==> src/rtl/rlbp_result_capture.sv <==
// Deserialises the RLBP serial result stream into words, buffers them in a FIFO, drains over Wishbone.
// Latency: a completed word is readable one cycle after its last bit; bus ack one cycle after accept.
// Backpressure: none on the serial side (words pushed into a full FIFO are dropped and flagged); bus is ack-based.
module rlbp_result_capture #(
    parameter int WORD_BITS = 8,
    parameter int DEPTH     = 16,
    localparam int LW       = $clog2(DEPTH) + 1
) (
    input  logic        clk,
    input  logic        rst,
    input  logic        ser_data_i,
    input  logic        ser_en_i,
    input  logic        frame_done_i,
    input  logic        wbs_stb_i,
    input  logic        wbs_cyc_i,
    input  logic        wbs_we_i,
    input  logic [3:0]  wbs_sel_i,
    input  logic [31:0] wbs_adr_i,
    input  logic [31:0] wbs_dat_i,
    output logic        wbs_ack_o,
    output logic [31:0] wbs_dat_o,
    output logic        irq_o
);
    localparam int PW = LW - 1;
    localparam int CW = $clog2(WORD_BITS);

    logic [WORD_BITS-1:0] mem [DEPTH];
    logic [PW-1:0]        wr_ptr, rd_ptr;
    logic [LW-1:0]        level;
    logic [WORD_BITS-1:0] shift;
    logic [CW-1:0]        bit_cnt;
    logic                 enable, irq_frame_en, irq_level_en;
    logic [7:0]           threshold;
    logic                 ovf_sticky, frame_sticky;
    logic                 held;

    logic wb_active, tag_hit, hit_data, hit_stat, hit_ctrl, sel, accept, rd_acc, wr_acc;
    logic fifo_empty, fifo_full, pop, flush;
    logic [31:0] rd_data;

    assign wb_active  = wbs_cyc_i & wbs_stb_i;
    assign tag_hit    = (wbs_adr_i[31:28] == 4'h3);
    assign hit_data   = (wbs_adr_i[7:0] == 8'h80);
    assign hit_stat   = (wbs_adr_i[7:0] == 8'h84);
    assign hit_ctrl   = (wbs_adr_i[7:0] == 8'h88);
    assign sel        = wb_active & tag_hit & (hit_data | hit_stat | hit_ctrl);
    // held blocks re-acceptance while the master keeps stb asserted after its ack
    assign accept     = sel & ~held;
    assign rd_acc     = accept & ~wbs_we_i;
    assign wr_acc     = accept & wbs_we_i;
    assign fifo_empty = (level == '0);
    assign fifo_full  = (level == LW'(DEPTH));
    assign pop        = rd_acc & hit_data & ~fifo_empty;
    assign flush      = wr_acc & hit_ctrl & wbs_sel_i[0] & wbs_dat_i[1];

    logic unused;
    assign unused = ^{wbs_sel_i[3:2], wbs_dat_i[31:16], wbs_dat_i[7:4], wbs_adr_i[27:8]};

    logic                 bit_in, fd_in, push_req, deser_clear, push_ok, drop;
    logic [CW:0]          cnt_inc;
    logic [WORD_BITS-1:0] shift_nx, push_word;

    always_comb begin
        bit_in      = enable & ser_en_i;
        fd_in       = enable & frame_done_i;
        shift_nx    = bit_in ? {shift[WORD_BITS-2:0], ser_data_i} : shift;
        cnt_inc     = {1'b0, bit_cnt} + {{CW{1'b0}}, bit_in};
        push_req    = 1'b0;
        deser_clear = 1'b0;
        push_word   = shift_nx;
        if (cnt_inc == (CW+1)'(WORD_BITS)) begin
            push_req    = 1'b1;
            deser_clear = 1'b1;
        end else if (fd_in && cnt_inc != '0) begin
            // partial word: collected bits sit in the LSBs, move them to the top
            push_req    = 1'b1;
            deser_clear = 1'b1;
            push_word   = shift_nx << (WORD_BITS - int'(cnt_inc));
        end
    end

    assign push_ok = push_req & ~flush & (~fifo_full | pop);
    assign drop    = push_req & ~flush & fifo_full & ~pop;

    always_comb begin
        rd_data = '0;
        if (hit_data && !fifo_empty) begin
            rd_data = {1'b1, {(31-WORD_BITS){1'b0}}, mem[rd_ptr]};
        end else if (hit_stat) begin
            rd_data[0]       = fifo_empty;
            rd_data[1]       = fifo_full;
            rd_data[2]       = ovf_sticky;
            rd_data[3]       = frame_sticky;
            rd_data[4]       = (bit_cnt != '0);
            rd_data[8 +: LW] = level;
        end else if (hit_ctrl) begin
            rd_data = {16'd0, threshold, 4'd0, irq_level_en, irq_frame_en, 1'b0, enable};
        end
    end

    always_ff @(posedge clk) begin
        if (push_ok) begin
            mem[wr_ptr] <= push_word;
        end
    end

    always_ff @(posedge clk) begin
        if (rst) begin
            wbs_ack_o    <= 1'b0;
            wbs_dat_o    <= '0;
            irq_o        <= 1'b0;
            held         <= 1'b0;
            enable       <= 1'b0;
            irq_frame_en <= 1'b0;
            irq_level_en <= 1'b0;
            threshold    <= '0;
            ovf_sticky   <= 1'b0;
            frame_sticky <= 1'b0;
            shift        <= '0;
            bit_cnt      <= '0;
            wr_ptr       <= '0;
            rd_ptr       <= '0;
            level        <= '0;
        end else begin
            wbs_ack_o <= accept;
            if (accept) begin
                wbs_dat_o <= wbs_we_i ? 32'd0 : rd_data;
                held      <= 1'b1;
            end else if (!wb_active) begin
                held <= 1'b0;
            end

            if (wr_acc && hit_ctrl) begin
                if (wbs_sel_i[0]) begin
                    enable       <= wbs_dat_i[0];
                    irq_frame_en <= wbs_dat_i[2];
                    irq_level_en <= wbs_dat_i[3];
                end
                if (wbs_sel_i[1]) begin
                    threshold <= wbs_dat_i[15:8];
                end
            end

            if (drop) begin
                ovf_sticky <= 1'b1;
            end else if (wr_acc && hit_stat && wbs_sel_i[0] && wbs_dat_i[2]) begin
                ovf_sticky <= 1'b0;
            end
            if (fd_in) begin
                frame_sticky <= 1'b1;
            end else if (wr_acc && hit_stat && wbs_sel_i[0] && wbs_dat_i[3]) begin
                frame_sticky <= 1'b0;
            end

            if (flush || deser_clear) begin
                shift   <= '0;
                bit_cnt <= '0;
            end else begin
                shift   <= shift_nx;
                bit_cnt <= cnt_inc[CW-1:0];
            end

            if (flush) begin
                wr_ptr <= '0;
                rd_ptr <= '0;
                level  <= '0;
            end else begin
                if (push_ok) wr_ptr <= wr_ptr + PW'(1);
                if (pop)     rd_ptr <= rd_ptr + PW'(1);
                case ({push_ok, pop})
                    2'b10:   level <= level + LW'(1);
                    2'b01:   level <= level - LW'(1);
                    default: level <= level;
                endcase
            end

            irq_o <= (irq_frame_en & frame_sticky)
                   | (irq_level_en & (threshold != 8'd0) & (16'(level) >= 16'(threshold)))
                   | ovf_sticky;
        end
    end
endmodule

==> config.mk <==
export PLATFORM = asap7
export DESIGN_NAME = rlbp_result_capture
export DESIGN_NICKNAME = d
export VERILOG_FILES = /design/src/rtl/rlbp_result_capture.sv
export SDC_FILE = /design/constraint.sdc
export NUM_CORES = 1
export LEC_CHECK = 0
export BUFFER_PORTS_ARGS = -buffer_cell BUFx2_ASAP7_75t_R
export CORE_UTILIZATION = 54
export CORNER = WC
export DETAILED_ROUTE_END_ITERATION = 12
export PLACE_DENSITY = 0.89
export SYNTH_ARGS = -nofsm -noshare
export SYNTH_HDL_FRONTEND = slang
export SYNTH_SLANG_ARGS = --single-unit
==> constraint.sdc <==
# times in ps, capacitances in fF
create_clock -name clk -period 603 [get_ports clk]
set_input_delay 90.45 -clock clk [delete_from_list [all_inputs] [get_ports clk]]
set_output_delay 90.45 -clock clk [all_outputs]
set_load 2 [all_outputs]
==> results by group, run 1 <==
Run status
  – Status: finished clean

GRT
  – Total Routing Usage GR: 10.0%
  – Largest net degree at the start of global routing: 67
  – Vias in the first global route: 9314
  – First-pass GRT wire length: 4.50 mm
  – GRT overflow: 0

Cells and area
  – Commonest non-fill, non-tap cell in the layout: DFFHQNx1
  – Share of cells above drive strength 1: 41.2%
  – Layout Nets: 1263
  – Most frequent cells in the layout: DFFHQNx1, NAND2x1, OA21x2
  – Diodes inserted: 0
  – Fillers: 1169
  – Area grow syn2layout: 9.32%

Critical path
  – Max incr delay on CP: 95 ps
  – Buffers and inverters on the worst path: 1
  – Critical-path cell list: NAND2x1, OR3x1, AND3x1, OR4x1, INVx2, FAx1, OR3x1, AO31x2, OA31x2, AO22x2, XNOR2x2, AND2x2
  – CP Class: flop to flop
  – Flop2flop setup slack: 9 ps
  – Most frequent CP cell: OR3x1
  – Worst path slowest cell: DFFHQNx1
  – Worst-path maximum fanout: 3
  – CP delay by family, top: simple AND/OR/NAND/NOR gates
  – Setup crit end kind: flop
  – Crit. Startpoint: bit_cnt[1]
  – Reg2reg start: bit_cnt[1]
  – CP Data Required Time: 709 ps
  – Critical Path Start Type: flop
  – Crit path DAT: 700 ps

Die
  – I/O pins: 110
  – Starting Density: 54.8%
  – Die X-Extent: 18.4 um
  – Total die area: 337 um^2
  – Die Y: 18.4 um
  – Core area: 264 um^2
  – Rows: 60

Detailed routing
  – Remaining DRCs: 0
  – Routed wire length: 2.83 mm
  – Antenna Nets Post-Route: 0
  – Routed wl M3: 1.44 mm
  – Initial drt markers: 222
  – DR WL M4: 279 um
  – Via Count: 9967
  – Avg WL per Cell: 2.14 um
  – Via/cell ratio: 7.56
  – M2 WL: 1.03 mm
  – DRT Pass-1 Iters: 4
  – Max Used Layer: M7

Timing
  – Worst-Margin Slew: 203 ps
  – Clock Skew: 10.9 ps
  – Final Max Tran Viols: 0
  – Final period util: 98.5%
  – Min Clock Period, post-route: 594 ps
  – Fmax: 1680 MHz
  – Setup TNS: 0 ps
  – Final setup fails: 0
  – Max-slew headroom: 36.6%
  – Final Hold Fails: 0
  – RSZ-0062 raised after global routing: true

Yosys
  – Syn Area/Cell: 0.128 um^2
  – Mapped Area: 145 um^2
  – Seq cells post-synth: 189
  – Synth warnings: 1
  – Post-synth top flop: DFFHQNx1
  – Seq/Total Area, Yosys: 38.1%
  – Cells after Synth: 1130
  – Number of distinct library cells after synthesis: 41
  – Ys async rst share: 0%

Place
  – I/O Buffers: 52
  – DP Wirelength: 1.95 mm
  – Final GP Congestion: 0.585

Clocking
  – Root Buffer: BUFx4
  – Htree depth: 4
  – Total CTS buffers: 17
  – CTS hold repair buffers: 0
  – Clk Latency, worst-skew pair: 131 ps
  – Clock Path Buffers: 2
  – Clk pin slew, worst setup/hold paths: 28 ps
  – CTS resizes: 0
  – CTS tree: built
  – CTS sink count: 189

Power and ir drop
  – Worst vdd ir: 3530 uV
  – Power Total: 0.000559 W
  – LEAKAGE: 2370 nW
  – PD cells: 3530 nW/um^2

Flow run
  – Max cap viols: 0

Min path
  – HP Start: wbs_dat_i[2]
  – Hold WC Path Type: primary input to flop
cell usage after synthesis, types with 8 or more instances:
master	instances	area, um^2
AND3x1	35	3.06
INVx1	80	3.50
OR2x2	19	1.66
OR4x1	13	1.33
DFFHQNx1	189	55.1
AND4x1	11	1.12
OR3x1	21	1.84
BUFx3	15	1.31
AOI21x1	11	1.28
NAND3x2	8	2.33
OAI22x1	9	1.31
OAI21x1	12	1.40
XNOR2x2	10	1.60
BUFx2	92	6.71
OA211x2	56	6.53
OA21x2	140	14.3
NAND2x1	161	14.1
AND2x2	62	5.42
AO21x1	100	8.75
NOR2x1	23	2.01
area by class of cell:
type | instances | area (um^2) | area share [%]
clock buffer | 21 | 4.16 | 2.63
tap | 120 | 3.50 | 2.21
tie | 15 | 0.656 | 0.415
timing repair buffer | 134 | 11.2 | 7.08
sequential | 189 | 55.2 | 34.9
inverter | 80 | 3.54 | 2.24
multi-input combinational | 748 | 77.5 | 49.0
clock inverter | 11 | 2.49 | 1.58
where the power goes:
| group | switching [W] | leakage, nW | internal (W) |
|---|---|---|---|
| clock | 0.000119 | 109 | 0.000123 |
| combinational | 0.00000936 | 1690 | 0.00000954 |
| sequential | 0.00000126 | 571 | 0.000294 |
flip-flops by register name (all words and copies together) (netlist names), 3 cells and up, named ones only:
signal	count
shift	8
threshold	8
level	5
wr_ptr	4
wbs_dat_o	17
rd_ptr	4
mem	128
bit_cnt	3
worst paths after layout:
check                        to  cells after the start
hold / removal       ovf_sticky                      3
setup reg to reg       level[4]                     12
hold reg to reg   wbs_dat_o[14]                      1
setup / recovery       level[4]                     12
repair_timing:
action                     CTS  global route
setup endpoints to repair    1             1
pin swaps                    0             6
setup buffers                0             1
worst reg2reg max path, stage delays in order (launching register included):
cell and delay, ps:
DFFHQNx1 95, NAND2x1 24, OR3x1 48, AND3x1 33
OR4x1 63, INVx2 25, FAx1 40, OR3x1 61
AO31x2 34, OA31x2 39, AO22x2 40, XNOR2x2 42
AND2x2 28
metrics by stage:
| stage | cells | hold WS [ps] | util [%] | cell area, um^2 | setup WS [ps] |
|---|---|---|---|---|---|
| after floorplan | 1144 | 74.1 | - | 145 | -27.2 |
| after global placement | 1286 | 76.4 | 57.4 | 152 | -11.2 |
| after detailed placement | 1286 | 78.8 | 57.4 | 152 | -22.1 |
| after CTS | 1317 | 5.04 | 59.9 | 158 | 8.49 |
| after global routing | 1318 | 1.93 | 59.9 | 158 | -3.40 |
| final | 1318 | 6.86 | 59.9 | 158 | 9.29 |
cells by family after synthesis:
logic type,after synthesis,synth area share [%]
and+or+nand+nor,373,24.9
AOI/OAI and AO/OA,358,26.7
DFF,189,38.1
other,1,0.0302
buffers and inverters,192,8.38
xor gates and xnor gates,12,1.33
adders and majority gates,5,0.554
per-layer routing:
| metal | global-route usage (%) | up-vias |
|---|---|---|
| M7 | 0.116 | - |
| M6 | 0 | 2 |
| M5 | 2.58 | 2 |
| M4 | 2.22 | 73 |
| M3 | 20.8 | 543 |
| M2 | 23.3 | 5450 |
| M1 | - | 3897 |
Power figures use the tool's default switching activity.
==> run 2, diff against run 1 <==
Settings changed: BUFFER_PORTS_ARGS -buffer_cell BUFx2_ASAP7_75t_R to -buffer_cell BUFx4_ASAP7_75t_R, CORE_UTILIZATION 54 to 55, CTS_BUF_LIST from default to BUFx8_ASAP7_75t_R, PLACE_DENSITY 0.89 to 0.91.
==> run 2 against run 1 <==
  * The run now ends with negative setup slack unresolved
  * Final cell count hardly changed
  * Non-clock buffer count is 3 higher
  * Global-route usage is 0.28 points higher
  * Combinational power is 8% higher
  * First-iteration DRC count is 7.2% higher
  * Clock power is 14% lower
  * Power is 6.0% lower
  * Clock skew is 2.5 ps lower
==> results by group, run 2 (synthesis gave the netlist of run 1 again) <==
Run status
  – Status: finished, violations left
  – Failing checks: negative setup slack

Cells and area
  – Layout Nets: 1266 (+0.24%)
  – Commonest non-fill, non-tap cell in the layout: DFFHQNx1
  – Share of cells above drive strength 1: 41.3% (+0.064 points)
  – Fillers: 1090 (-6.8%)
  – Most frequent cells in the layout: DFFHQNx1, NAND2x1, OA21x2
  – Diodes inserted: 0 (unchanged)
  – Largest registers: mem: 128 flops, wbs_dat_o: 17 flops
  – Top reg by flops: mem
  – Max reg flops: 128 (unchanged)
  – Area grow syn2layout: 10.1%

Critical path
  – Crit path DAT: 679 ps (-21 ps)
  – Critical Path Start Type: flop
  – Critical-path cell list: NAND2x1, OR3x1, AND3x1, OR4x1, INVx2, FAx1, OR3x1, AO31x2, OA31x2, AO22x2, XNOR2x2, AND2x2
  – CP Data Required Time: 676 ps (-34 ps)
  – Worst path slowest cell: DFFHQNx1
  – Max incr delay on CP: 99 ps (+4 ps)
  – CP delay by family, top: simple AND/OR/NAND/NOR gates
  – Setup crit end kind: flop
  – Buffers and inverters on the worst path: 1 (unchanged)
  – CP Class: flop to flop
  – Worst-path maximum fanout: 3 (unchanged)
  – Most frequent CP cell: OR3x1

Clocking
  – Htree depth: 4 (unchanged)
  – Clk Latency, worst-skew pair: 95 ps (-36 ps)
  – Root Buffer: BUFx8
  – CTS sink count: 189 (unchanged)
  – Clk pin slew, worst setup/hold paths: 31 ps (+4 ps)
  – CTS resizes: 0 (unchanged)
  – CTS tree: built
  – Clock Path Buffers: 2 (unchanged)
  – Total CTS buffers: 17 (unchanged)
  – CTS hold repair buffers: 0 (unchanged)

Power and ir drop
  – LEAKAGE: 2420 nW (+2.1%)
  – PD cells: 3300 nW/um^2 (-6.7%)
  – Worst vdd ir: 2330 uV (-34%)

Timing
  – Clock Skew: 8.37 ps (-2.49 ps)
  – Worst-Margin Slew: 204 ps (+0.647 ps)
  – Fmax: 1650 MHz (-2.0%)
  – RSZ-0062 raised after global routing: true
  – Setup TNS: -3.06 ps (-3.06 ps)
  – Final period util: 101% (+2.0 points)
  – Final setup fails: 1 (+1)
  – Worst setup margin: -3.06 ps (-12.4 ps)
  – Final Hold Fails: 0 (unchanged)
  – Final Max Tran Viols: 0 (unchanged)
  – Max-slew headroom: 36.4% (-0.20 points)
  – Min Clock Period, post-route: 606 ps (+12.4 ps)

Detailed routing
  – Avg WL per Cell: 2.13 um (-0.64%)
  – Via Count: 9995 (+0.28%)
  – Antenna Nets Post-Route: 0 (unchanged)
  – Routed wire length: 2.81 mm (-0.57%)
  – DRT Pass-1 Iters: 6 (+2)
  – Via/cell ratio: 7.58 (+0.20%)
  – Initial drt markers: 238 (+7.2%)
  – Remaining DRCs: 0 (unchanged)

Flow run
  – Max cap viols: 0 (unchanged)

Die
  – Die X-Extent: 18.2 um (-0.81%)
  – Die Y: 18.2 um (-0.81%)
  – Starting Density: 56.3% (+1.5 points)
  – Rows: 59 (-1.7%)
  – I/O pins: 110 (unchanged)
  – Core area: 257 um^2 (-2.6%)
  – Total die area: 332 um^2 (-1.6%)

Place
  – Pre-CTS WS: -32.6 ps (-10.5 ps)
  – DP Wirelength: 1.93 mm (-0.86%)
  – Final GP Congestion: 0.604 (+3.4%)
  – I/O Buffers: 52 (unchanged)

GRT
  – Vias in the first global route: 9311 (-0.032%)
  – Largest net degree at the start of global routing: 43 (-36%)
  – GRT overflow: 0 (unchanged)
  – Total Routing Usage GR: 10.3% (+0.28 points)
  – First-pass GRT wire length: 4.46 mm (-0.89%)

Min path
  – Hold WC Path Type: primary input to flop
[run 2: power by group]
part	switching (W)	internal (W)	leakage (nW)	total (W)
logic	0.00000929	0.0000111	1760	0.0000222
registers	0.00000127	0.000294	571	0.000296
clock network	0.000116	0.0000918	85.4	0.000207
total	0.000126	0.000397	2420	0.000525
[run 2: stage by stage]
step	cells	utilization (%)	power, W	cell area, um^2	hold slack [ps]
after floorplan	1144	-	0.000322	145	74.1
after global placement	1283	59.5	0.000328	153	76.1
after detailed placement	1283	59.5	0.000329	153	76.9
after CTS	1316	61.9	0.000525	159	30.6
after global routing	1319	62.0	0.000535	159	30.7
final	1319	62.0	0.000525	159	32.7
[run 2: timing repair]
action,CTS,global route
setup buffers,1,3
endpoints found under the setup margin,1,1
pin swaps,0,5
[run 2: cell type report]
| cell class | count | area, um^2 | area share (%) |
|---|---|---|---|
| multi-input cells | 748 | 77.5 | 48.6 |
| flip-flops and latches | 189 | 55.2 | 34.6 |
| repair buffers | 137 | 13.1 | 8.21 |
| inverters | 80 | 3.54 | 2.22 |
| well taps | 118 | 3.44 | 2.16 |
| clock buffers | 18 | 3.15 | 1.98 |
| clock inverters | 14 | 2.86 | 1.79 |
| tie cells | 15 | 0.656 | 0.412 |
[run 2: worst paths after layout]
check / start / end / slack [ps] / cells after the start
worst max register to register: bit_cnt[1] / level[4] / -3 / 12
worst min-delay path: rst / irq_o / 33 / 2
worst max-delay path: bit_cnt[1] / level[4] / -3 / 12
worst min register to register: wbs_dat_o[7] / wbs_dat_o[7] / 76 / 1
[run 2: per-layer routing]
layer	wire (um)	track usage [%]	share of wire [%]	vias up
M1	-	-	-	3903
M2	993	23.7	35	5384
M3	1430	22.3	51	631
M4	311	2.07	11	75
M5	64	2.02	2.3	2
M6	5	0	0.18	0
M7	0	0	0	-
